### config.mk
export PLATFORM = asap7
export DESIGN_NAME = rgb_color_centroid
export DESIGN_NICKNAME = d
export VERILOG_FILES = /design/src/rtl/rgb_color_centroid.sv
export SDC_FILE = /design/constraint.sdc
export NUM_CORES = 1
export LEC_CHECK = 0
export ABC_CLOCK_PERIOD_IN_PS = 390
export CORE_MARGIN = 3
export CORE_UTILIZATION = 45
export CORNER = BC
export DETAILED_ROUTE_END_ITERATION = 12
export DONT_BUFFER_PORTS = 1
export SLEW_MARGIN = 20
export SYNTH_ARGS = -nofsm -noshare
export SYNTH_HDL_FRONTEND = slang
export SYNTH_SLANG_ARGS = --single-unit
### constraint.sdc
# times in ps, capacitances in fF
create_clock -name clk -period 390 [get_ports clk]
set_input_delay 58.5 -clock clk [delete_from_list [all_inputs] [get_ports clk]]
set_output_delay 58.5 -clock clk [all_outputs]
set_load 1 [all_outputs]
### src/rtl/rgb_color_centroid.sv
// Colour-box pixel classifier with per-frame hit centroid computed by a sequential restoring divider.
// Optional per-frame bounding box of hits is built when RGB_CENTROID_BBOX_EN is defined.
module rgb_color_centroid #(
  parameter int WIDTH     = 32,
  parameter int HEIGHT    = 32,
  parameter int R_MIN     = 128,
  parameter int G_MAX     = 96,
  parameter int B_MAX     = 96,
  parameter int MIN_COUNT = 4
) (
  input  logic        clk,
  input  logic        rst_n,
  input  logic        pix_valid,
  input  logic        sof,
  input  logic [7:0]  Rp,
  input  logic [7:0]  Gp,
  input  logic [7:0]  Bp,
  output logic        mask,
  output logic        mask_valid,
  output logic [8:0]  cent_x,
  output logic [8:0]  cent_y,
  output logic [18:0] blob_count,
  output logic        found,
  output logic        result_valid,
  output logic        busy,
  output logic        overrun,
  output logic [8:0]  bbox_min_col,
  output logic [8:0]  bbox_max_col,
  output logic [8:0]  bbox_min_row,
  output logic [8:0]  bbox_max_row
);

  localparam logic [8:0]  COL_LAST = 9'(WIDTH - 1);
  localparam logic [8:0]  ROW_LAST = 9'(HEIGHT - 1);
  localparam logic [7:0]  R_LO     = 8'(R_MIN);
  localparam logic [7:0]  G_HI     = 8'(G_MAX);
  localparam logic [7:0]  B_HI     = 8'(B_MAX);
  localparam logic [18:0] CNT_MIN  = 19'(MIN_COUNT);
  localparam logic [4:0]  STEPS    = 5'd28;

  typedef enum logic {ACCUM = 1'b0, DIV = 1'b1} state_t;

  // One restoring-division step: returns {remainder, quotient/dividend shift register}.
  function automatic logic [46:0] div_step(input logic [18:0] rem, input logic [27:0] quo,
                                           input logic [18:0] den);
    logic [19:0] trial;
    logic [18:0] diff;
    trial = {rem, quo[27]};
    diff  = 19'(trial - {1'b0, den});
    if (trial >= {1'b0, den}) div_step = {diff, quo[26:0], 1'b1};
    else                      div_step = {trial[18:0], quo[26:0], 1'b0};
  endfunction

  function automatic logic [8:0] sat_pos(input logic [27:0] q);
    if (|q[27:9]) sat_pos = 9'h1FF;
    else          sat_pos = q[8:0];
  endfunction

  state_t      state, state_nxt;
  logic [8:0]  col, row;
  logic [27:0] sum_col, sum_row;
  logic [18:0] count;

  logic        hit_p0, last_p0, frame_end, start_div, drop, div_done, fin_found;
  logic [8:0]  pos_col_p0, pos_row_p0, col_nxt, row_nxt;
  logic [27:0] sum_col_nxt, sum_row_nxt;
  logic [18:0] count_nxt;

  logic [18:0] rem_x, rem_y, den;
  logic [27:0] quo_x, quo_y;
  logic [4:0]  step;

  // Pixel stage p0: classify, locate and fold the incoming pixel into the running sums.
  always_comb begin
    hit_p0      = (Rp >= R_LO) && (Gp <= G_HI) && (Bp <= B_HI);
    pos_col_p0  = sof ? 9'd0 : col;
    pos_row_p0  = sof ? 9'd0 : row;
    last_p0     = (pos_col_p0 == COL_LAST) && (pos_row_p0 == ROW_LAST);
    col_nxt     = pos_col_p0 + 9'd1;
    row_nxt     = pos_row_p0;
    if (pos_col_p0 == COL_LAST) begin
      col_nxt = 9'd0;
      row_nxt = (pos_row_p0 == ROW_LAST) ? 9'd0 : pos_row_p0 + 9'd1;
    end
    sum_col_nxt = (sof ? 28'd0 : sum_col) + (hit_p0 ? {19'd0, pos_col_p0} : 28'd0);
    sum_row_nxt = (sof ? 28'd0 : sum_row) + (hit_p0 ? {19'd0, pos_row_p0} : 28'd0);
    count_nxt   = (sof ? 19'd0 : count) + {18'd0, hit_p0};
  end

  assign frame_end = pix_valid && last_p0;

  always_ff @(posedge clk or negedge rst_n) begin
    if (!rst_n) begin
      col        <= '0;
      row        <= '0;
      sum_col    <= '0;
      sum_row    <= '0;
      count      <= '0;
      mask       <= 1'b0;
      mask_valid <= 1'b0;
    end else begin
      mask_valid <= pix_valid;
      if (pix_valid) begin
        mask <= hit_p0;
        col  <= col_nxt;
        row  <= row_nxt;
        if (last_p0) begin
          sum_col <= '0;
          sum_row <= '0;
          count   <= '0;
        end else begin
          sum_col <= sum_col_nxt;
          sum_row <= sum_row_nxt;
          count   <= count_nxt;
        end
      end
    end
  end

  always_ff @(posedge clk or negedge rst_n) begin
    if (!rst_n) state <= ACCUM;
    else        state <= state_nxt;
  end

  always_comb begin
    state_nxt = state;
    div_done  = 1'b0;
    case (state)
      ACCUM: if (frame_end) state_nxt = DIV;
      DIV: begin
        if (step == STEPS) begin
          state_nxt = ACCUM;
          div_done  = 1'b1;
        end
      end
      default: state_nxt = ACCUM;
    endcase
  end

  assign busy      = (state == DIV);
  assign start_div = frame_end && (state == ACCUM);
  assign drop      = frame_end && (state == DIV);
  assign fin_found = (den >= CNT_MIN) && (den != 19'd0);

  // Divider stage: load at frame end, 28 quotient bits, then register the result.
  always_ff @(posedge clk or negedge rst_n) begin
    if (!rst_n) begin
      rem_x        <= '0;
      rem_y        <= '0;
      quo_x        <= '0;
      quo_y        <= '0;
      den          <= '0;
      step         <= '0;
      cent_x       <= '0;
      cent_y       <= '0;
      blob_count   <= '0;
      found        <= 1'b0;
      result_valid <= 1'b0;
      overrun      <= 1'b0;
    end else begin
      result_valid <= div_done;
      overrun      <= drop;
      if (start_div) begin
        quo_x <= sum_col_nxt;
        quo_y <= sum_row_nxt;
        den   <= count_nxt;
        rem_x <= '0;
        rem_y <= '0;
        step  <= '0;
      end else if (busy && (step != STEPS)) begin
        {rem_x, quo_x} <= div_step(rem_x, quo_x, den);
        {rem_y, quo_y} <= div_step(rem_y, quo_y, den);
        step           <= step + 5'd1;
      end
      if (div_done) begin
        blob_count <= den;
        found      <= (den >= CNT_MIN);
        cent_x     <= fin_found ? sat_pos(quo_x) : 9'd0;
        cent_y     <= fin_found ? sat_pos(quo_y) : 9'd0;
      end
    end
  end

`ifdef RGB_CENTROID_BBOX_EN
  logic [8:0] bmin_col, bmax_col, bmin_row, bmax_row;
  logic [8:0] bmin_col_nxt, bmax_col_nxt, bmin_row_nxt, bmax_row_nxt;
  logic [8:0] hmin_col, hmax_col, hmin_row, hmax_row;
  logic [8:0] base_min_col, base_max_col, base_min_row, base_max_row;

  always_comb begin
    base_min_col = sof ? 9'h1FF : bmin_col;
    base_max_col = sof ? 9'd0   : bmax_col;
    base_min_row = sof ? 9'h1FF : bmin_row;
    base_max_row = sof ? 9'd0   : bmax_row;
    bmin_col_nxt = (hit_p0 && (pos_col_p0 < base_min_col)) ? pos_col_p0 : base_min_col;
    bmax_col_nxt = (hit_p0 && (pos_col_p0 > base_max_col)) ? pos_col_p0 : base_max_col;
    bmin_row_nxt = (hit_p0 && (pos_row_p0 < base_min_row)) ? pos_row_p0 : base_min_row;
    bmax_row_nxt = (hit_p0 && (pos_row_p0 > base_max_row)) ? pos_row_p0 : base_max_row;
  end

  always_ff @(posedge clk or negedge rst_n) begin
    if (!rst_n) begin
      bmin_col     <= 9'h1FF;
      bmax_col     <= '0;
      bmin_row     <= 9'h1FF;
      bmax_row     <= '0;
      hmin_col     <= '0;
      hmax_col     <= '0;
      hmin_row     <= '0;
      hmax_row     <= '0;
      bbox_min_col <= '0;
      bbox_max_col <= '0;
      bbox_min_row <= '0;
      bbox_max_row <= '0;
    end else begin
      if (pix_valid) begin
        bmin_col <= last_p0 ? 9'h1FF : bmin_col_nxt;
        bmax_col <= last_p0 ? 9'd0   : bmax_col_nxt;
        bmin_row <= last_p0 ? 9'h1FF : bmin_row_nxt;
        bmax_row <= last_p0 ? 9'd0   : bmax_row_nxt;
      end
      if (start_div) begin
        hmin_col <= bmin_col_nxt;
        hmax_col <= bmax_col_nxt;
        hmin_row <= bmin_row_nxt;
        hmax_row <= bmax_row_nxt;
      end
      if (div_done) begin
        bbox_min_col <= fin_found ? hmin_col : 9'd0;
        bbox_max_col <= fin_found ? hmax_col : 9'd0;
        bbox_min_row <= fin_found ? hmin_row : 9'd0;
        bbox_max_row <= fin_found ? hmax_row : 9'd0;
      end
    end
  end
`else
  assign bbox_min_col = '0;
  assign bbox_max_col = '0;
  assign bbox_min_row = '0;
  assign bbox_max_row = '0;
`endif

endmodule

### asap7_excerpts/config.mk
# Some lines of asap7/config.mk
# The design's config.mk overrides what is set with ?=.
export DONT_USE_CELLS          = *x1p*_ASAP7* *xp*_ASAP7*
export DONT_USE_CELLS          += SDF* ICG*
export IO_PLACER_H             ?= M4
export IO_PLACER_V             ?= M5
export MIN_ROUTING_LAYER       ?= M2
export MIN_CLK_ROUTING_LAYER   ?= M4
export MAX_ROUTING_LAYER       ?= M7
### asap7_excerpts/tech.lef
# Some lines of asap7/lef/asap7_tech_1x_201209.lef
LAYER M2
  TYPE ROUTING ;
  DIRECTION HORIZONTAL ;
  WIDTH 0.018 ;
  PITCH 0.045 0.036 ;
END M2
LAYER M3
  TYPE ROUTING ;
  DIRECTION VERTICAL ;
  PITCH 0.036 ;
  WIDTH 0.018 ;
END M3
LAYER M4
  TYPE ROUTING ;
  DIRECTION HORIZONTAL ;
  PITCH 0.048 ;
  WIDTH 0.024 ;
END M4
LAYER M5
  TYPE ROUTING ;
  DIRECTION VERTICAL ;
  PITCH 0.048 ;
  WIDTH 0.024 ;
END M5
LAYER M6
  TYPE ROUTING ;
  DIRECTION HORIZONTAL ;
  PITCH 0.064 ;
  WIDTH 0.032 ;
END M6
LAYER M7
  TYPE ROUTING ;
  DIRECTION VERTICAL ;
  PITCH 0.064 ;
  WIDTH 0.032 ;
  TYPE ROUTING ;
  DIRECTION VERTICAL ;
END M7
# Some lines of asap7/lef/asap7sc7p5t_28_R_1x_220121a.lef
SITE asap7sc7p5t
  CLASS CORE ;
  SIZE 0.054 BY 0.270 ;
END asap7sc7p5t
### asap7_excerpts/setRC.tcl
# Some lines of asap7/setRC.tcl
# kohm/um and fF/um, for estimates until the routed wires are extracted.
set_layer_rc -layer M2 -resistance 4.62311E-02 -capacitance 1.84542E-01
set_layer_rc -layer M3 -resistance 3.63251E-02 -capacitance 1.53955E-01
set_layer_rc -layer M4 -resistance 2.03083E-02 -capacitance 1.89434E-01
set_layer_rc -layer M5 -resistance 1.93005E-02 -capacitance 1.71593E-01
set_layer_rc -layer M6 -resistance 1.18619E-02 -capacitance 1.76146E-01
set_layer_rc -layer M7 -resistance 1.25311E-02 -capacitance 1.47030E-01
set_wire_rc -signal -resistance 3.23151E-02 -capacitance 1.73323E-01
set_wire_rc -clock -resistance 5.13971E-02 -capacitance 1.44549E-01
### asap7_excerpts/cells.lib
/* Parts of the Liberty data used for synthesis and timing (excerpt, values as in the source).
   Cells: for some kinds of gate, the type with the most total area after synthesis of run 1. Some
   cells of the worst setup path after layout of run 1 are included. Delay tables are given for some
   arcs of that path, cut to the rows and columns near its slews and loads. Where several tables fit
   an arc's edges, the slowest sets its delay; tables that set no delay on this path are left out.
   The other tables are samples, cut to their first index points. All files have the units and
   conditions of the first. Other cells, attributes and tables are omitted. */
/* asap7/lib/NLDM/asap7sc7p5t_AO_RVT_FF_nldm_211120.lib.gz */
library (asap7sc7p5t_AO_RVT_FF_nldm_211120) {
  delay_model : table_lookup;
  capacitive_load_unit (1,ff);
  leakage_power_unit : "1pW";
  time_unit : "1ps";
  voltage_unit : "1V";
  nom_temperature : 0;
  nom_voltage : 0.77;
  operating_conditions (PVT_0P77V_0C) {
    process : 1;
    temperature : 0;
    voltage : 0.77;
  }
  lu_table_template (delay_template_7x7_x1) {
    variable_1 : input_net_transition;
    variable_2 : total_output_net_capacitance;
  }
  cell (AO21x1_ASAP7_75t_R) {
    area : 0.08748;
    leakage_power () {
      value : 82.0151;
    }
    pin (Y) {
      direction : output;
      function : "(A1 * A2) + (B)";
    }
    pin (A1) {
      direction : input;
      capacitance : 0.620008;
    }
    pin (A2) {
      direction : input;
      capacitance : 0.634173;
    }
    pin (B) {
      direction : input;
      capacitance : 0.634463;
    }
  }
  cell (AOI211x1_ASAP7_75t_R) {
    area : 0.17496;
    pin (Y) {
      direction : output;
      function : "(!A1 * !B * !C) + (!A2 * !B * !C)";
      timing () {
        related_pin : "A1";
        timing_sense : negative_unate;
        timing_type : combinational;
        cell_fall (delay_template_7x7_x1) {
          index_1 ("10, 20");
          index_2 ("1.44, 2.88");
          values ( \
            "15.143, 21.05", \
            "17.0942, 22.98" \
          );
        }
      }
    }
    pin (A1) {
      direction : input;
      capacitance : 0.91577;
    }
    pin (A2) {
      direction : input;
      capacitance : 0.997;
    }
    pin (B) {
      direction : input;
      capacitance : 0.975073;
    }
    pin (C) {
      direction : input;
      capacitance : 1.05968;
    }
  }
}
/* asap7/lib/NLDM/asap7sc7p5t_INVBUF_RVT_FF_nldm_220122.lib.gz */
library (asap7sc7p5t_INVBUF_RVT_FF_nldm_211120) {
  lu_table_template (delay_template_7x7_x1) {
    variable_1 : input_net_transition;
    variable_2 : total_output_net_capacitance;
  }
  cell (BUFx2_ASAP7_75t_R) {
    area : 0.0729;
    leakage_power () {
      value : 86.9786;
    }
    pin (Y) {
      direction : output;
      function : "A";
    }
    pin (A) {
      direction : input;
      capacitance : 0.577042;
    }
  }
  cell (BUFx3_ASAP7_75t_R) {
    area : 0.08748;
    pin (Y) {
      direction : output;
      function : "A";
      timing () {
        related_pin : "A";
        timing_sense : positive_unate;
        timing_type : combinational;
        cell_fall (delay_template_7x7_x1) {
          index_1 ("10, 20");
          index_2 ("1.44, 2.88, 5.76");
          values ( \
            "13.7892, 15.4008, 18.1104", \
            "16.8735, 18.4813, 21.196" \
          );
        }
      }
    }
    pin (A) {
      direction : input;
      capacitance : 0.693513;
    }
  }
}
/* asap7/lib/NLDM/asap7sc7p5t_OA_RVT_FF_nldm_211120.lib.gz */
library (asap7sc7p5t_OA_RVT_FF_nldm_211120) {
  lu_table_template (delay_template_7x7_x1) {
    variable_1 : input_net_transition;
    variable_2 : total_output_net_capacitance;
  }
  cell (OAI21x1_ASAP7_75t_R) {
    area : 0.11664;
    pin (Y) {
      direction : output;
      function : "(!A1 * !A2) + (!B)";
      timing () {
        related_pin : "A2";
        timing_sense : negative_unate;
        timing_type : combinational;
        cell_rise (delay_template_7x7_x1) {
          index_1 ("5, 10, 20, 40");
          index_2 ("1.44, 2.88, 5.76, 11.52");
          values ( \
            "9.5004, 13.1941, 20.5259, 35.1274", \
            "10.7015, 14.4116, 21.754, 36.3768", \
            "12.7978, 16.8088, 24.1873, 38.8103", \
            "15.9262, 20.5735, 28.794, 43.4584" \
          );
        }
      }
    }
    pin (A1) {
      direction : input;
      capacitance : 1.23921;
    }
    pin (A2) {
      direction : input;
      capacitance : 1.07892;
    }
    pin (B) {
      direction : input;
      capacitance : 1.37889;
    }
  }
}
/* asap7/lib/NLDM/asap7sc7p5t_SIMPLE_RVT_FF_nldm_211120.lib.gz */
library (asap7sc7p5t_SIMPLE_RVT_FF_nldm_250407) {
  lu_table_template (delay_template_7x7) {
    variable_1 : input_net_transition;
    variable_2 : total_output_net_capacitance;
  }
  cell (FAx1_ASAP7_75t_R) {
    area : 0.20412;
    pin (CON) {
      direction : output;
      function : "(!A * !B) + (!A * !CI) + (!B * !CI)";
      timing () {
        related_pin : "B";
        timing_sense : negative_unate;
        timing_type : combinational;
        when : "(A * !CI)";
        cell_fall (delay_template_7x7) {
          index_1 ("20, 40, 80");
          index_2 ("1.44, 2.88, 5.76");
          values ( \
            "19.5495, 25.5166, 37.1757", \
            "24.6017, 31.4497, 43.2832", \
            "31.0732, 40.0173, 54.7213" \
          );
        }
      }
    }
    pin (SN) {
      direction : output;
      function : "(A * B * !CI) + (A * !B * CI) + (!A * B * CI) + (!A * !B * !CI)";
    }
    pin (A) {
      direction : input;
      capacitance : 2.04328;
    }
    pin (B) {
      direction : input;
      capacitance : 2.24198;
    }
    pin (CI) {
      direction : input;
      capacitance : 1.65129;
    }
  }
  cell (NAND2x1_ASAP7_75t_R) {
    area : 0.08748;
    pin (Y) {
      direction : output;
      function : "(!A) + (!B)";
      timing () {
        related_pin : "B";
        timing_sense : negative_unate;
        timing_type : combinational;
        cell_rise (delay_template_7x7) {
          index_1 ("10, 20, 40");
          index_2 ("0.72, 1.44, 2.88");
          values ( \
            "7.80387, 9.91639, 13.8902", \
            "10.0462, 12.84, 17.2648", \
            "13.3297, 16.99, 22.7989" \
          );
        }
      }
    }
    pin (A) {
      direction : input;
      capacitance : 1.07898;
    }
    pin (B) {
      direction : input;
      capacitance : 1.08055;
    }
  }
  cell (XNOR2x2_ASAP7_75t_R) {
    area : 0.16038;
    cell_leakage_power : 154.365;
    leakage_power () {
      value : 154.365;
    }
    pin (Y) {
      direction : output;
      function : "(A * B) + (!A * !B)";
    }
    pin (A) {
      direction : input;
      capacitance : 1.08224;
    }
    pin (B) {
      direction : input;
      capacitance : 1.01434;
    }
  }
}
/* asap7/lib/NLDM/asap7sc7p5t_SEQ_RVT_FF_nldm_220123.lib */
library (asap7sc7p5t_SEQ_RVT_FF_nldm_220123) {
  power_lut_template (passive_power_template_7x1) {
    variable_1 : input_transition_time;
  }
  cell (DFFASRHQNx1_ASAP7_75t_R) {
    area : 0.37908;
    leakage_power () {
      value : 190.671;
    }
    pin (QN) {
      direction : output;
      function : "IQN";
    }
    pin (CLK) {
      direction : input;
      capacitance : 0.503152;
      internal_power () {
        when : "(!D * !RESETN * !SETN * !QN)";
        rise_power (passive_power_template_7x1) {
          index_1 ("5, 10");
          values ( \
            "0.3345, 0.32966" \
          );
        }
      }
    }
    pin (D) {
      direction : input;
      capacitance : 0.623429;
    }
    pin (RESETN) {
      direction : input;
      capacitance : 0.802909;
    }
    pin (SETN) {
      direction : input;
      capacitance : 1.16446;
    }
    ff (IQN,IQNN) {
      clear : "!SETN";
      clocked_on : "CLK";
      next_state : "!D";
      preset : "!RESETN";
    }
  }
}
# Word level (Yosys, flattened, before mapping)
# Cells that the tools add are included.
[classes] order_cmp=6 n_eq_ne=4 muxes=34 n_reduce_logical=12 bitwise=1 n_addsub=8
[op_table] cell="2-to-1 mux 28 bit" n=8
[op_table] cell="2-to-1 mux 19 bit" n=6
[op_table] cell="2-to-1 mux 9 bit" n=11
[op_table] cell="2-to-1 mux 47 bit" n=2
[op_table] cell="adder 28 x 9 -> 28 bit" n=2
[op_table] cell="greater-or-equal comparator 20 x 19 -> 1 bit" n=2
[op_table] cell="OR reduction 19 bit" n=2
[op_table] cell="subtractor 19 bit" n=2
[op_table] cell="adder 19 x 1 -> 19 bit" n=1
[op_table] cell="greater-or-equal comparator 19 x 3 -> 1 bit (second input constant)" n=1
[op_table] cell="nonzero test 19 bit" n=1
[op_table] cell="adder 9 x 1 -> 9 bit (second input constant)" n=2
[op_table] cell="== test 9 x 5 -> 1 bit (second input constant)" n=2
[op_table] cell="less-or-equal comparator 8 x 7 -> 1 bit (second input constant)" n=2
[op_table] cell="2-to-1 mux 5 bit" n=2
[op_table] cell="greater-or-equal comparator 8 bit (second input constant)" n=1
[op_table] cell="logical AND 1 bit" n=8
[op_table] cell="adder 5 x 1 -> 5 bit (second input constant)" n=1
[op_table] cell="== test 5 bit (second input constant)" n=1
[op_table] cell="!= test 5 bit (second input constant)" n=1
[op_table] cell="2-to-1 mux 1 bit" n=4
[op_table] cell="one-hot mux 1 bit (2 select lines)" n=1
[op_table] cell="nonzero test 2 bit" n=1
[op_table] cell="NOT 1 bit" n=1
[totals] input_bits=28 reg_bits=254

# Logic depth before layout (Yosys ltp)
# Gate-level depths: netlist of run 1.
[logic_depth] word_depth=6 depth_mapped=16 mapped_depth_nobuf=16

# Least setup slack after synthesis of run 1
# OpenSTA, ideal clock, no wires.
[synth_timing] path_kind="in2reg" start="input port Gp[1]" end="register sum_row[25]" stages=14 required_ps=375.3 setup_slack_ps=3.4 t_arrival_ps=371.9 path_cell_list="OR5x1 > AO211x2 > OR3x1 > BUFx6f > AO21x1 > OA33x2 > OA22x2 > OA21x2 > BUFx6f > OR3x1 > BUFx3 > OR5x1 > XNOR2x1 > AO22x2"
[synth_via] elab_chain_len=6
[synth_rtl] element="from (decl)" line="16" rtl="input logic [7:0] Gp,"
[synth_rtl] element="less-or-equal comparator 8 x 7 -> 1 bit" line="75" rtl="hit_p0 = (Rp >= R_LO) && (Gp <= G_HI) && (Bp <= B_HI);"
[synth_rtl] element="logical AND 1 bit (2 in series)" line="75"
[synth_rtl] element="2-to-1 mux 9 bit" line="86" rtl="sum_row_nxt = (sof ? 28'd0 : sum_row) + (hit_p0 ? {19'd0, pos_row_p0} : 28'd0);"
[synth_rtl] element="adder 28 x 9 -> 28 bit" line="86"
[synth_rtl] element="2-to-1 mux 28 bit" line="107" rtl="if (last_p0) begin"
[synth_rtl] element="to (signal assigned)" line="113" rtl="sum_row <= sum_row_nxt;"
[synth_rtl] element="to (decl)" line="61" rtl="logic [27:0] sum_col, sum_row;"
# No other way between the ends.
# A chain may end at the register's enable or synchronous reset.

# Worst setup path in the final report of run 1
[layout_timing] start="register den[0]" end="register rem_y[9]"
[layout_via] elab_chain_len=4 elab_cells_between_ends=5 classes_between="1 x add/sub; 1 x order compare; 3 x mux"
[layout_rtl] element="from (decl)" line="69" rtl="logic [18:0] rem_x, rem_y, den;"
[layout_rtl] element="from (signal assigned)" line="166" rtl="den <= count_nxt;"
[layout_rtl] element="subtractor 19 bit or greater-or-equal comparator 20 x 19 -> 1 bit (tied branches)" line="49, 50"
[layout_rtl] element="2-to-1 mux 47 bit *" line="50" rtl="if (trial >= {1'b0, den}) div_step = {diff, quo[26:0], 1'b1};"
[layout_rtl] element="2-to-1 mux 19 bit *" line="170" rtl="end else if (busy && (step != STEPS)) begin"
[layout_rtl] element="2-to-1 mux 19 bit *" line="163" rtl="if (start_div) begin"
[layout_rtl] element="to (signal assigned)" line="172" rtl="{rem_y, quo_y} <= div_step(rem_y, quo_y, den);"
[layout_rtl] element="to (decl)" line="69"
# Mark *: on every way between the ends. The rest lies on a longest branch, timed or not. The select of a mux whose other input is x is not followed.

# Use of the excerpt's cells after synthesis of run 1
[synth_cells_by_type] cell="DFFASRHQNx1" n=254 total_area_um2=96.286
[synth_cells_by_type] cell="XNOR2x2" n=121 total_area_um2=19.406
[synth_cells_by_type] cell="AO21x1" n=156 total_area_um2=13.647
[synth_cells_by_type] cell="BUFx2" n=150 total_area_um2=10.935
[synth_cells_by_type] cell="NAND2x1" n=93 total_area_um2=8.136
[synth_cells_by_type] cell="OAI21x1" n=48 total_area_um2=5.599
[synth_cells_by_type] cell="AOI211x1" n=10 total_area_um2=1.750
[synth_cells_by_type] cell="FAx1" n=4 total_area_um2=0.816
[synth_cells_by_type] cell="BUFx3" n=4 total_area_um2=0.350
[synth_cells_by_type] cell="types not in the excerpt (34)" n=1002 total_area_um2=96.899
[synth_cells_by_type] cell="all cells" n=1842 total_area_um2=253.823

# Worst setup path after layout of run 1, arc by arc
# Extracted parasitics: loads include the wires, and delays are computed at the effective capacitance, not at the whole load.
[layout_launch] path_kind="reg2reg" launch_clock_arrival_ps=64.5
[layout_path_arcs] cell="DFFASRHQNx1" arc="CLK->QN" edge_in_out="rise->rise" wire_delay_in_ps=0.0 in_slew_ps=13.1 fanout=2 output_load_fF=1.40 arc_delay_ps=42.6 out_arrival_ps=107.1
[layout_path_arcs] cell="INVx1" arc="A->Y" edge_in_out="rise->fall" wire_delay_in_ps=0.0 in_slew_ps=18.0 fanout=2 output_load_fF=1.37 arc_delay_ps=9.4 out_arrival_ps=116.6
[layout_path_arcs] cell="BUFx3" arc="A->Y" edge_in_out="fall->fall" wire_delay_in_ps=0.1 in_slew_ps=11.4 fanout=5 output_load_fF=5.10 arc_delay_ps=17.5 out_arrival_ps=134.2
[layout_path_arcs] cell="NAND2x1" arc="B->Y" edge_in_out="fall->rise" wire_delay_in_ps=0.8 in_slew_ps=12.8 fanout=1 output_load_fF=2.29 arc_delay_ps=13.1 out_arrival_ps=148.0
[layout_path_arcs] cell="FAx1" arc="B->CON" edge_in_out="rise->fall" wire_delay_in_ps=0.1 in_slew_ps=21.2 fanout=2 output_load_fF=3.19 arc_delay_ps=26.9 out_arrival_ps=175.1
[layout_path_arcs] cell="MAJx2" arc="C->Y" edge_in_out="fall->fall" wire_delay_in_ps=0.5 in_slew_ps=39.6 fanout=1 output_load_fF=1.20 arc_delay_ps=26.7 out_arrival_ps=202.3
[layout_path_arcs] cell="MAJx2" arc="C->Y" edge_in_out="fall->fall" wire_delay_in_ps=0.1 in_slew_ps=9.2 fanout=2 output_load_fF=2.61 arc_delay_ps=22.5 out_arrival_ps=224.9
[layout_path_arcs] cell="OAI21x1" arc="A2->Y" edge_in_out="fall->rise" wire_delay_in_ps=0.4 in_slew_ps=12.7 fanout=3 output_load_fF=2.97 arc_delay_ps=15.1 out_arrival_ps=240.5
[layout_path_arcs] cell="AO21x1" arc="A1->Y" edge_in_out="rise->rise" wire_delay_in_ps=0.5 in_slew_ps=23.4 fanout=4 output_load_fF=3.99 arc_delay_ps=24.0 out_arrival_ps=265.0
[layout_path_arcs] cell="AO221x1" arc="A2->Y" edge_in_out="rise->rise" wire_delay_in_ps=0.6 in_slew_ps=27.8 fanout=3 output_load_fF=2.83 arc_delay_ps=30.5 out_arrival_ps=296.2
[layout_path_arcs] cell="AO222x2" arc="B1->Y" edge_in_out="rise->rise" wire_delay_in_ps=0.6 in_slew_ps=22.3 fanout=2 output_load_fF=1.61 arc_delay_ps=24.3 out_arrival_ps=321.1
[layout_path_arcs] cell="AOI211x1" arc="A1->Y" edge_in_out="rise->fall" wire_delay_in_ps=0.1 in_slew_ps=11.5 fanout=2 output_load_fF=1.86 arc_delay_ps=17.1 out_arrival_ps=338.2
[layout_path_arcs] cell="OR2x2" arc="B->Y" edge_in_out="fall->fall" wire_delay_in_ps=0.3 in_slew_ps=27.0 fanout=1 output_load_fF=1.35 arc_delay_ps=22.2 out_arrival_ps=360.7
[layout_path_arcs] cell="BUFx6f" arc="A->Y" edge_in_out="fall->fall" wire_delay_in_ps=0.0 in_slew_ps=8.1 fanout=29 output_load_fF=31.94 arc_delay_ps=21.4 out_arrival_ps=382.2
[layout_path_arcs] cell="OR3x1" arc="B->Y" edge_in_out="fall->fall" wire_delay_in_ps=9.9 in_slew_ps=44.9 fanout=1 output_load_fF=0.58 arc_delay_ps=26.1 out_arrival_ps=418.2
[layout_path_arcs] cell="AO32x1" arc="A2->Y" edge_in_out="fall->fall" wire_delay_in_ps=0.0 in_slew_ps=8.5 fanout=1 output_load_fF=0.87 arc_delay_ps=21.6 out_arrival_ps=439.8
[layout_capture] t_arrival_ps=439.9 required_ps=450.3 setup_slack_ps=10.4

==> summary.md, run 1 <==
| Metric | Value |
|---|---|
| Status | finished clean |
| WL final | 5.961 mm |
| Final routed DRC violation total | 0 |
| Worst hold-check path type | in2reg |
| Total Neg Setup Slack | 0 ps |
| Maximum clock insertion buffer count | 3 |
| Max-slew headroom | 6.386% |
| Clock tree from TritonCTS | built |
| Cell Pwr Density | 5902 mW/mm^2 |
| GP Congestion | 0.5745 |
| Clock tree root buffer cell | BUFx8 |
| Post-DP Area | 267.4 sq um |
| Biggest fanout along the worst timing path | 29 |
| Flop and latch count out of synthesis | 254 |
| Share of power burned in registers | 40.4% |
| Maximum frequency from static timing analysis | 2634 MHz |
| Horizontal die dimension | 29.75 microns |
| I/O Pins | 107 |
| Part of the power in the clock network | 50.6% |
| Largest cells by area after synthesis | DFFASRHQNx1, XNOR2x2, AO21x1 |
| Top cell type's share of synthesized area | 37.93% |
| Net Sw Frac | 30.24% |
| Cell row count | 87 |
| Critical setup path kind | reg2reg |
| Die area | 885.0 sq um |
| Post-synthesis cell type with the largest combined area | DFFASRHQNx1 |
| Depth of the worst register-to-register path | 15 |
| Source-to-sink clock delay at the later pin of the worst-skew pair | 67 ps |
| Distinct cells, synth | 43 |
| H-tree level count | 1 |
| Top post-synthesis cells by count | DFFASRHQNx1, INVx1, AO21x1 |
| GR Util All Layers | 7.721% |
| Number of max-capacitance violations reported | 0 |
| Number of antenna repair diodes | 0 |
| Sink count of the clock tree | 254 |
| Commonest register cell after synthesis | DFFASRHQNx1 |
| Area overhead of the layout relative to synthesis | 8.277% |
| Worst setup timing slack at the placement stage | 6.737 ps |
| Internal power consumption | 0.001131 W |
| Cell count after synthesis | 1842 |
| Count of final hold-check violations | 0 |
| Share of the clock period used by the worst path | 97.33% |
| Maximum number of pins on one net before global-route repair | 153 |
| Most numerous cell in the Yosys netlist | DFFASRHQNx1 |
| CTS Buf Count | 16 |
| Height of the chip | 29.75 microns |
| Vias after detailed routing | 18.38k |
| Count of buffers from port buffering | 0 |
| Remaining Overflow, GRT | 0 |
| Global-route wire length before repair | 9.003 mm |
| Total Nets Final | 2108 |
| Static leakage | 165.3 nW |
| Combinational share of power | 9.0% |
| Part of the Yosys area used for sequential elements | 37.93% |
| Design Area, Final | 274.8 sq um |
| Clock Skew | 7.520 ps |
| Critical path required time | 450 ps |
| Proportion of layout cells with a drive suffix above 1 | 26.14% |
| Antenna-violating nets left | 0 |
| Share of async-settable or async-resettable flops after synthesis | 100.0% |
| Post-Syn Area per Cell | 0.1378 sq um |
| Hold path depth | 1 |
| DRC marker count from the first detailed-route iteration | 384 |
| Actual slew at the worst max-slew pin | 299.6 ps |
| Average vias per placed instance | 8.134 |
| Placeable core region | 556.9 sq um |
| Final Slew Violations | 0 |
| Starting utilization of the core area | 45.58% |
| Vias in the first global route | 15.90k |
| Number of warnings reported in the yosys synthesis log | 1 |
| Net switching power | 0.0004905 W |
| Unrepaired setup endpoints after global routing | no |
| Fin worst setup slack | 10.41 ps |
| Non-Filler Instances | 2259 |
| Post-detail-place hpwl | 4.263 mm |
| Placed Cells incl. Taps | 2227 |
| Type of destination of the critical path | register |
| Crit path arrival time | 440 ps |
| Number of endpoints failing setup at the final stage | 0 |
| WL per Instance | 2.639 microns |
| Worst-path clk slew | 15 ps |
| Detailed Routing Iterations Pass 1 | 4 |
| Maximum VDD drop | 0.003399 V |
| Crit path time final | 379.6 ps |
| Mapped cell area | 253.8 sq um |
| Type of element launching the critical path | register |
==> worst paths after layout <==
kind / start / to / slack [ps]
hold reg to reg: sum_col[27] / sum_col[27] / 39
setup / recovery: den[0] / rem_y[9] / 10
max in group asynchronous: rst_n / sum_row[17] / 242
setup reg to reg: den[0] / rem_y[9] / 10
hold / removal: pix_valid / col[0] / 7
min in group asynchronous: rst_n / sum_row[13] / 9
==> metrics by stage <==
| stage | power, W | util, % | hold slack, ps |
|---|---|---|---|
| after floorplan | 0.0007968 | - | 36.79 |
| after global placement | 0.0007882 | 47.95 | 38.00 |
| after detailed placement | 0.0008020 | 48.02 | 38.60 |
| after CTS | 0.001631 | 49.26 | 0.7023 |
| after global routing | 0.001670 | 49.35 | 2.288 |
| final | 0.001622 | 49.35 | 6.619 |
==> kinds of logic after synthesis <==
| family | share of synthesized area [%] |
|---|---|
| flip-flops | 37.93 |
| AO/OA/AOI/OAI | 25.04 |
| adder cells (fa/ha/maj) | 1.976 |
| XOR/XNOR | 8.852 |
| buffers and inverters | 8.111 |
| AND/OR/NAND/NOR | 18.05 |
| other | 0.03446 |
==> registers in the layout, summed over array words and instances (netlist names), 5 cells and up <==
register and flops:
count 19, step 5, rem_y 19, col 9, quo_y 28, rem_x 19, den 19, cent_y 9
cent_x 9, row 9, sum_row 28, quo_x 28, sum_col 28, blob_count 19
==> layer usage <==
layer	track usage, %	wire (microns)
M6	0	0
M5	1.021	100
M7	0	0
M2	19.58	2434
M3	15.01	2807
M4	1.889	619
==> final cells by class <==
cell class	count	area, sq um
Fill cell	2874	282.0
Clock inverter	4	0.3208
Multi-Input combinational cell	1224	136.9
Tap cell	174	5.074
Sequential cell	254	96.29
Timing Repair Buffer	84	8.340
Clock buffer	23	6.240
Inverter	206	9.025
Tie cell	290	12.68
==> what timing repair did <==
item | 4_1_cts | 5_1_grt
hold endpoints to repair | 114 | 0
hold buffers | 3 | 0
endpoints found under the setup margin | 0 | 2
setup buffers | 0 | 1
==> power groups by stage <==
stage          combinational (W)  clock [W]  sequential (W)
2_1_floorplan           0.000144          0        0.000653
3_3_place_gp            0.000118          0        0.000670
3_5_place_dp            0.000132          0        0.000670
4_1_cts                 0.000143   0.000834        0.000655
5_1_grt                 0.000156   0.000860        0.000655
6_report                0.000147   0.000821        0.000655
==> worst max-delay path, cell delays in order (launching register included) <==
cell,delay (ps)
DFFASRHQNx1,43
INVx1,9
BUFx3,18
NAND2x1,13
FAx1,27
MAJx2,27
MAJx2,23
OAI21x1,15
AO21x1,24
AO221x1,31
AO222x2,24
AOI211x1,17
OR2x2,22
BUFx6f,21
OR3x1,26
AO32x1,22
==> cells in the final DEF (no fill, tap or decap), types with 9 or more instances in the layout <==
cell type,instances
BUFx16f,14
BUFx3,75
NAND2x1,93
AOI21x1,13
NOR2x1,60
OR2x2,61
AND2x2,52
AND5x1,16
AND4x1,25
XNOR2x2,121
INVx1,205
TIEHIx1,254
OR4x1,34
XOR2x2,18
OA21x2,97
OA22x2,14
OAI21x1,48
AO21x1,156
MAJx2,32
OR3x1,88
OR5x1,11
DFFASRHQNx1,254
OA211x2,22
TIELOx1,36
AND3x1,52
OAI22x1,60
AO32x1,45
AO22x1,53
AO221x1,9
AOI211x1,10
(Power assumes the default switching activity.)
==> run 2: changes to the inputs <==
ABC_CLOCK_PERIOD_IN_PS = unset   (was 390)
GPL_TIMING_DRIVEN = 0   (was unset)
==> summary.md, run 2 (synthesis results as in run 1) <==
| Metric | Value |
|---|---|
| Final routed DRC violation total | 0 (unchanged) |
| Design Area, Final | 280.1 sq um (+1.9%) |
| Top library cells by usage in the layout, fill and taps aside | DFFASRHQNx1, TIEHIx1, INVx1 |
| Clock tree from TritonCTS | built |
| CTS Buf Count | 16 (unchanged) |
| Depth of the worst register-to-register path | 15 (unchanged) |
| Critical setup path kind | reg2reg |
| Proportion of layout cells with a drive suffix above 1 | 29.27% (+3.1 points) |
| Static leakage | 168.3 nW (+1.8%) |
| Count of final hold-check violations | 3 (+3) |
| DRC marker count from the first detailed-route iteration | 471 (+23%) |
| Worst Hold Margin | -3.536 ps (-10.15 ps) |
| Area overhead of the layout relative to synthesis | 10.37% |
| Average vias per placed instance | 8.179 (+0.55%) |
| Vias after detailed routing | 19.22k (+4.6%) |
| Source-to-sink clock delay at the later pin of the worst-skew pair | 68 ps (about the same) |
| Share of the clock period used by the worst path | 98.27% (+0.94 points) |
| GP Congestion | 0.5791 (+0.80%) |
| Total Neg Setup Slack | 0 ps (unchanged) |
| Net switching power | 0.0005187 W (+5.7%) |
| Remaining Overflow, GRT | 0 (unchanged) |
| Antenna-violating nets left | 0 (unchanged) |
| H-tree level count | 1 (unchanged) |
| Die area | 885.0 sq um (unchanged) |
| Count of buffers from port buffering | 0 (unchanged) |
| Detailed Routing Iterations Pass 1 | 5 (+1) |
| Vias in the first global route | 16.12k (+1.4%) |
| Placeable core region | 556.9 sq um (unchanged) |
| Biggest fanout along the worst timing path | 4 (-86%) |
| Type of destination of the critical path | register |
| Violated checks | hold timing |
| Crit path time final | 383.2 ps (+3.649 ps) |
| Maximum number of pins on one net before global-route repair | 199 (+30%) |
| Number of max-capacitance violations reported | 0 (unchanged) |
| Number of antenna repair diodes | 0 (unchanged) |
| Combinational share of power | 11.8% (+2.8 points) |
| Part of the power in the clock network | 49.2% (-1.4 points) |
| Status | complete, but fails checks |
| WL final | 6.668 mm (+12%) |
| Number of endpoints failing setup at the final stage | 0 (unchanged) |
| Internal power consumption | 0.001116 W (-1.4%) |
| Maximum VDD drop | 0.003157 V (-7.1%) |
| Post-detail-place hpwl | 4.952 mm (+16%) |
| Crit path arrival time | 432 ps (-8 ps) |
| Height of the chip | 29.75 microns (unchanged) |
| Worst-path clk slew | 14 ps (about the same) |
| Max-slew headroom | 34.05% (+28 points) |
| Total Nets Final | 2198 (+4.3%) |
| Unrepaired setup endpoints after global routing | no |
| Horizontal die dimension | 29.75 microns (unchanged) |
| Maximum clock insertion buffer count | 3 (unchanged) |
| I/O Pins | 107 (unchanged) |
| Clock tree root buffer cell | BUFx8 |
| Cell Pwr Density | 5835 mW/mm^2 (-1.1%) |
| Global-route wire length before repair | 9.771 mm (+8.5%) |
| Sink count of the clock tree | 254 (unchanged) |
| WL per Instance | 2.837 microns (+7.5%) |
| Post-layout utilization of the core | 50.31% (+0.95 points) |
| Worst hold-check path type | in2async |
| Critical path required time | 439 ps (-11 ps) |
| Actual slew at the worst max-slew pin | 211.1 ps (-88.51 ps) |
| Net Sw Frac | 31.73% (+1.5 points) |
| Clock Skew | 7.743 ps (+0.2234 ps) |
| Post-DP Area | 271.5 sq um (+1.5%) |
| Type of element launching the critical path | register |
| Starting utilization of the core area | 45.58% (unchanged) |
| Cell row count | 87 (unchanged) |
| Final Slew Violations | 0 (unchanged) |
| GR Util All Layers | 8.589% (+0.87 points) |
| Share of power burned in registers | 39.0% (-1.4 points) |
| Filler cell count in the final layout | 2991 (+4.1%) |
| Maximum frequency from static timing analysis | 2609 MHz (-0.95%) |
-- run 2: what timing repair did --
item | CTS | global route
setup buffers | 4 | 4
pin swaps | 1 | 7
hold endpoints to repair | 34 | 27
resized for setup | 4 | 3
hold buffers | 7 | 2
endpoints found under the setup margin | 19 | 12
gates cloned | 0 | 0
-- run 2: routing by layer --
metal | global-route usage (%) | vias up | wire [microns]
M1 | - | 6741 | -
M2 | 21.88 | 11090 | 2692
M3 | 16.57 | 1288 | 3059
M4 | 2.336 | 104 | 806
M5 | 0.9640 | 2 | 109
M6 | 0 | 0 | 0
M7 | 0 | - | 0
-- run 2: final cells by class --
type                    count  area (sq um)  share of cell area (%)
well taps                 174         5.074                   1.811
multi-input cells        1224         136.9                   48.88
clock inverters             5        0.6707                  0.2394
flip-flops and latches    254         96.29                   34.37
plain buffers             155         11.59                   4.138
inverters                 206         9.025                   3.222
clock buffers              23         5.876                   2.097
repair buffers             19         1.997                  0.7130
tie cells                 290         12.68                   4.528
-- run 2: per-stage QoR --
| step | setup slack, ps | total power, W | instances |
|---|---|---|---|
| 2_1_floorplan | 3.446 | 0.0007968 | 2130 |
| 3_3_place_gp | -28.42 | 0.0008187 | 2304 |
| 3_5_place_dp | -28.51 | 0.0008199 | 2304 |
| 4_1_cts | 0.6834 | 0.001622 | 2342 |
| 5_1_grt | 0.03694 | 0.001681 | 2350 |
| 6_report | 6.764 | 0.001635 | 2350 |
-- run 2: critical path, cell delays in order, from the launching register on --
cell         delay [ps]
DFFASRHQNx1          54
AND2x4               22
FAx1                 21
INVx1                16
FAx1                 22
INVx1                12
MAJx2                23
OR3x1                23
AO221x1              26
AO21x2               23
AND4x1               14
OR4x1                33
XNOR2x2              24
OA21x2               16
XNOR2x2              20
AO22x1               16
-- run 2: worst paths after layout --
| path | startpoint | to | slack (ps) |
|---|---|---|---|
| min in group clk | pix_valid | mask_valid | 11 |
| min reg2reg | sum_col[27] | sum_col[27] | 39 |
| max reg2reg | quo_x[27] | rem_x[15] | 7 |
| max | quo_x[27] | rem_x[15] | 7 |
| max in group asynchronous | rst_n | rem_x[15] | 277 |
| min | rst_n | quo_y[8] | -4 |
-- run 2: power by group through the flow --
stage          sequential [W]  clock [W]  combinational (W)
2_1_floorplan        0.000653          0           0.000144
3_3_place_gp         0.000654          0           0.000165
6_report             0.000638   0.000804           0.000193
5_1_grt              0.000637   0.000841           0.000203
3_5_place_dp         0.000655          0           0.000165
4_1_cts              0.000639   0.000812           0.000172
==> run 3: changes to the inputs <==
CELL_PAD_IN_SITES_DETAIL_PLACEMENT = 1   (was unset)
CELL_PAD_IN_SITES_GLOBAL_PLACEMENT = 1   (was unset)
PLACE_DENSITY_LB_ADDON = 0.1   (was unset)
==> summary.md, run 3 (synthesis results as in run 1) <==
| Metric | Value |
|---|---|
| Total M4 wirelength after detailed routing | 730 microns (-9.4%) |
| Source-to-sink clock delay at the later pin of the worst-skew pair | 70 ps (about the same) |
| Clock tree from TritonCTS | built |
| Worst hold-check path type | in2async |
| Type of element launching the critical path | register |
| Number of max-capacitance violations reported | 0 (unchanged) |
| Placed Cells incl. Taps | 2304 (unchanged) |
| Clock tree root buffer cell | BUFx8 |
| Number of endpoints failing setup at the final stage | 0 (unchanged) |
| Sum of routed wire segments on M2 | 2.870 mm (+6.6%) |
| Placeable core region | 556.9 sq um (unchanged) |
| Biggest fanout along the worst timing path | 4 (unchanged) |
| Vias after detailed routing | 19.36k (+0.75%) |
| Crit path time final | 384.6 ps (+1.325 ps) |
| Maximum VDD drop | 0.003315 V (+5.0%) |
| Maximum frequency from static timing analysis | 2600 MHz (-0.34%) |
| Worst-path clk slew | 14 ps (about the same) |
| Average vias per placed instance | 8.258 (+0.96%) |
| Reg2Reg Launch Point | den[0] |
| Status | complete, but fails checks |
| Max-slew headroom | 23.03% (-11 points) |
| Area overhead of the layout relative to synthesis | 10.35% (about the same) |
| Vias in the first global route | 17.00k (+5.5%) |
| GP Congestion | 0.5987 (+3.4%) |
| WL per Instance | 2.985 microns (+5.2%) |
| Post-layout utilization of the core | 50.30% (about the same) |
| Top library cells by usage in the layout, fill and taps aside | DFFASRHQNx1, TIEHIx1, INVx1 |
| Critical setup path kind | reg2reg |
| Proportion of layout cells with a drive suffix above 1 | 29.16% (-0.12 points) |
| Global-route wire length before repair | 10.27 mm (+5.1%) |
| Maximum number of pins on one net before global-route repair | 221 (+11%) |
| Static leakage | 168.4 nW (about the same) |
| Total Neg Setup Slack | 0 ps (unchanged) |
| Cell Pwr Density | 5890 mW/mm^2 (+0.94%) |
| Worst Hold Margin | -1.504 ps (+2.032 ps) |
| Starting utilization of the core area | 45.58% (unchanged) |
| Share of the clock period used by the worst path | 98.61% (+0.34 points) |
| Depth of the worst register-to-register path | 16 (+1) |
| Horizontal die dimension | 29.75 microns (unchanged) |
| Violated checks | hold timing |
| Unrepaired setup endpoints after global routing | no |
| Multi-input combinational cell area | 137.0 sq um (about the same) |
| Most heavily used metal layer in global routing | M2 |
| Sum of M3 wire segment lengths after detailed routing | 3.261 mm (+6.6%) |
| Final Slew Violations | 0 (unchanged) |
| Antenna-violating nets left | 0 (unchanged) |
| GR Util All Layers | 9.042% (+0.45 points) |
| Remaining Overflow, GRT | 0 (unchanged) |
| Fin worst setup slack | 5.439 ps (-1.325 ps) |
| WL final | 7.000 mm (+5.0%) |
| Non-Filler Instances | 2345 (-0.21%) |
| Critical path required time | 439 ps (about the same) |
| DRC marker count from the first detailed-route iteration | 540 (+15%) |
| M2 usage in global routing | 23.09% (+1.2 points) |
| Count of final hold-check violations | 3 (unchanged) |
| H-tree level count | 1 (unchanged) |
| CTS Buf Count | 16 (unchanged) |
| Detailed Routing Iterations Pass 1 | 4 (-1) |
| Height of the chip | 29.75 microns (unchanged) |
| Sink count of the clock tree | 254 (unchanged) |
| Maximum clock insertion buffer count | 3 (unchanged) |
| Type of destination of the critical path | register |
| I/O Pins | 107 (unchanged) |
| Number of antenna repair diodes | 0 (unchanged) |
| Post-detail-place hpwl | 5.293 mm (+6.9%) |
| Die area | 885.0 sq um (unchanged) |
| Worst setup timing slack at the placement stage | -30.77 ps (-2.259 ps) |
| Total Nets Final | 2193 (-0.23%) |
| Destination of the worst register-to-register timing path | rem_x[15] |
| Actual slew at the worst max-slew pin | 246.3 ps (+35.24 ps) |
| Clock Skew | 8.377 ps (+0.6334 ps) |
| Register-to-register setup slack | 5 ps (about the same) |
| M4 Resource Use GR | 1.889% (-0.45 points) |
| Total area of sequential cells | 96.29 sq um (unchanged) |
| Count of buffers from port buffering | 0 (unchanged) |
| Final routed DRC violation total | 0 (unchanged) |
| GR M3 Demand/Resource | 17.59% (+1.0 points) |
| Cell row count | 87 (unchanged) |
| Filler cell count in the final layout | 3700 (+24%) |
| Crit path arrival time | 434 ps (about the same) |
==> run 3: cell types whose count changed in the layout (fill, tap and decap cells not counted), sizes merged <==
cell	previous run	this run
BUF	197	190
INV	210	212
==> run 3: worst max-delay path by stage <==
stage	from	endpoint	slack, ps	cells after the start
2_1_floorplan	Gp[1]	sum_row[25]	3	14
3_3_place_gp	Gp[1]	sum_row[25]	-29	13
3_5_place_dp	Gp[1]	sum_row[25]	-31	13
4_1_cts	den[0]	rem_x[17]	2	16
5_1_grt	den[0]	rem_x[15]	0.8	16
6_report	den[0]	rem_x[15]	5	16
==> run 3: timing repair <==
item	4_1_cts	5_1_grt
hold buffers	4	0
endpoints found under the setup margin	20	11
hold endpoints to repair	36	0
gates cloned	0	0
gates resized for setup	5	3
setup buffers	8	0
pin swaps	2	8
==> run 3: metrics by stage <==
step	power [W]	cell area (sq um)
floorplan	0.0007968	266.4
global placement	0.0008194	271.5
detailed placement	0.0008204	271.5
CTS	0.001632	279.2
global route	0.001692	280.1
finish	0.001650	280.1
==> run 3: area by class of cell <==
cell class | count | share of cell area, %
Sequential cell | 254 | 34.38
Tie cell | 290 | 4.529
Timing Repair Buffer | 14 | 0.6247
Inverter | 206 | 3.222
Tap cell | 174 | 1.812
Clock buffer | 21 | 2.082
Buffer | 155 | 4.138
Multi-Input combinational cell | 1224 | 48.90
Clock inverter | 7 | 0.3175
==> run 3: critical path, cell delays in order (launching register included) <==
cell and delay (ps):
DFFASRHQNx1 46, INVx2 13, AND2x4 16, FAx1 20
INVx1 15, FAx1 22, INVx1 13, MAJx2 23
OR3x1 23, AO221x1 27, AO21x2 23, AND4x1 14
OR4x1 33, XNOR2x2 24, OA21x2 16, XNOR2x2 20
AO22x2 16
==> run 3: power breakdown <==
part	internal [W]	switching (W)
registers	0.000631	0.00000659
clock network	0.000432	0.000386
logic	0.0000581	0.000135
==> run 3: per-layer routing <==
metal,up-vias,part of all wire [%]
M3,1168,47
M4,101,10
M1,6732,-
M6,2,0
M7,-,0.071
M2,11360,41
M5,4,1.9
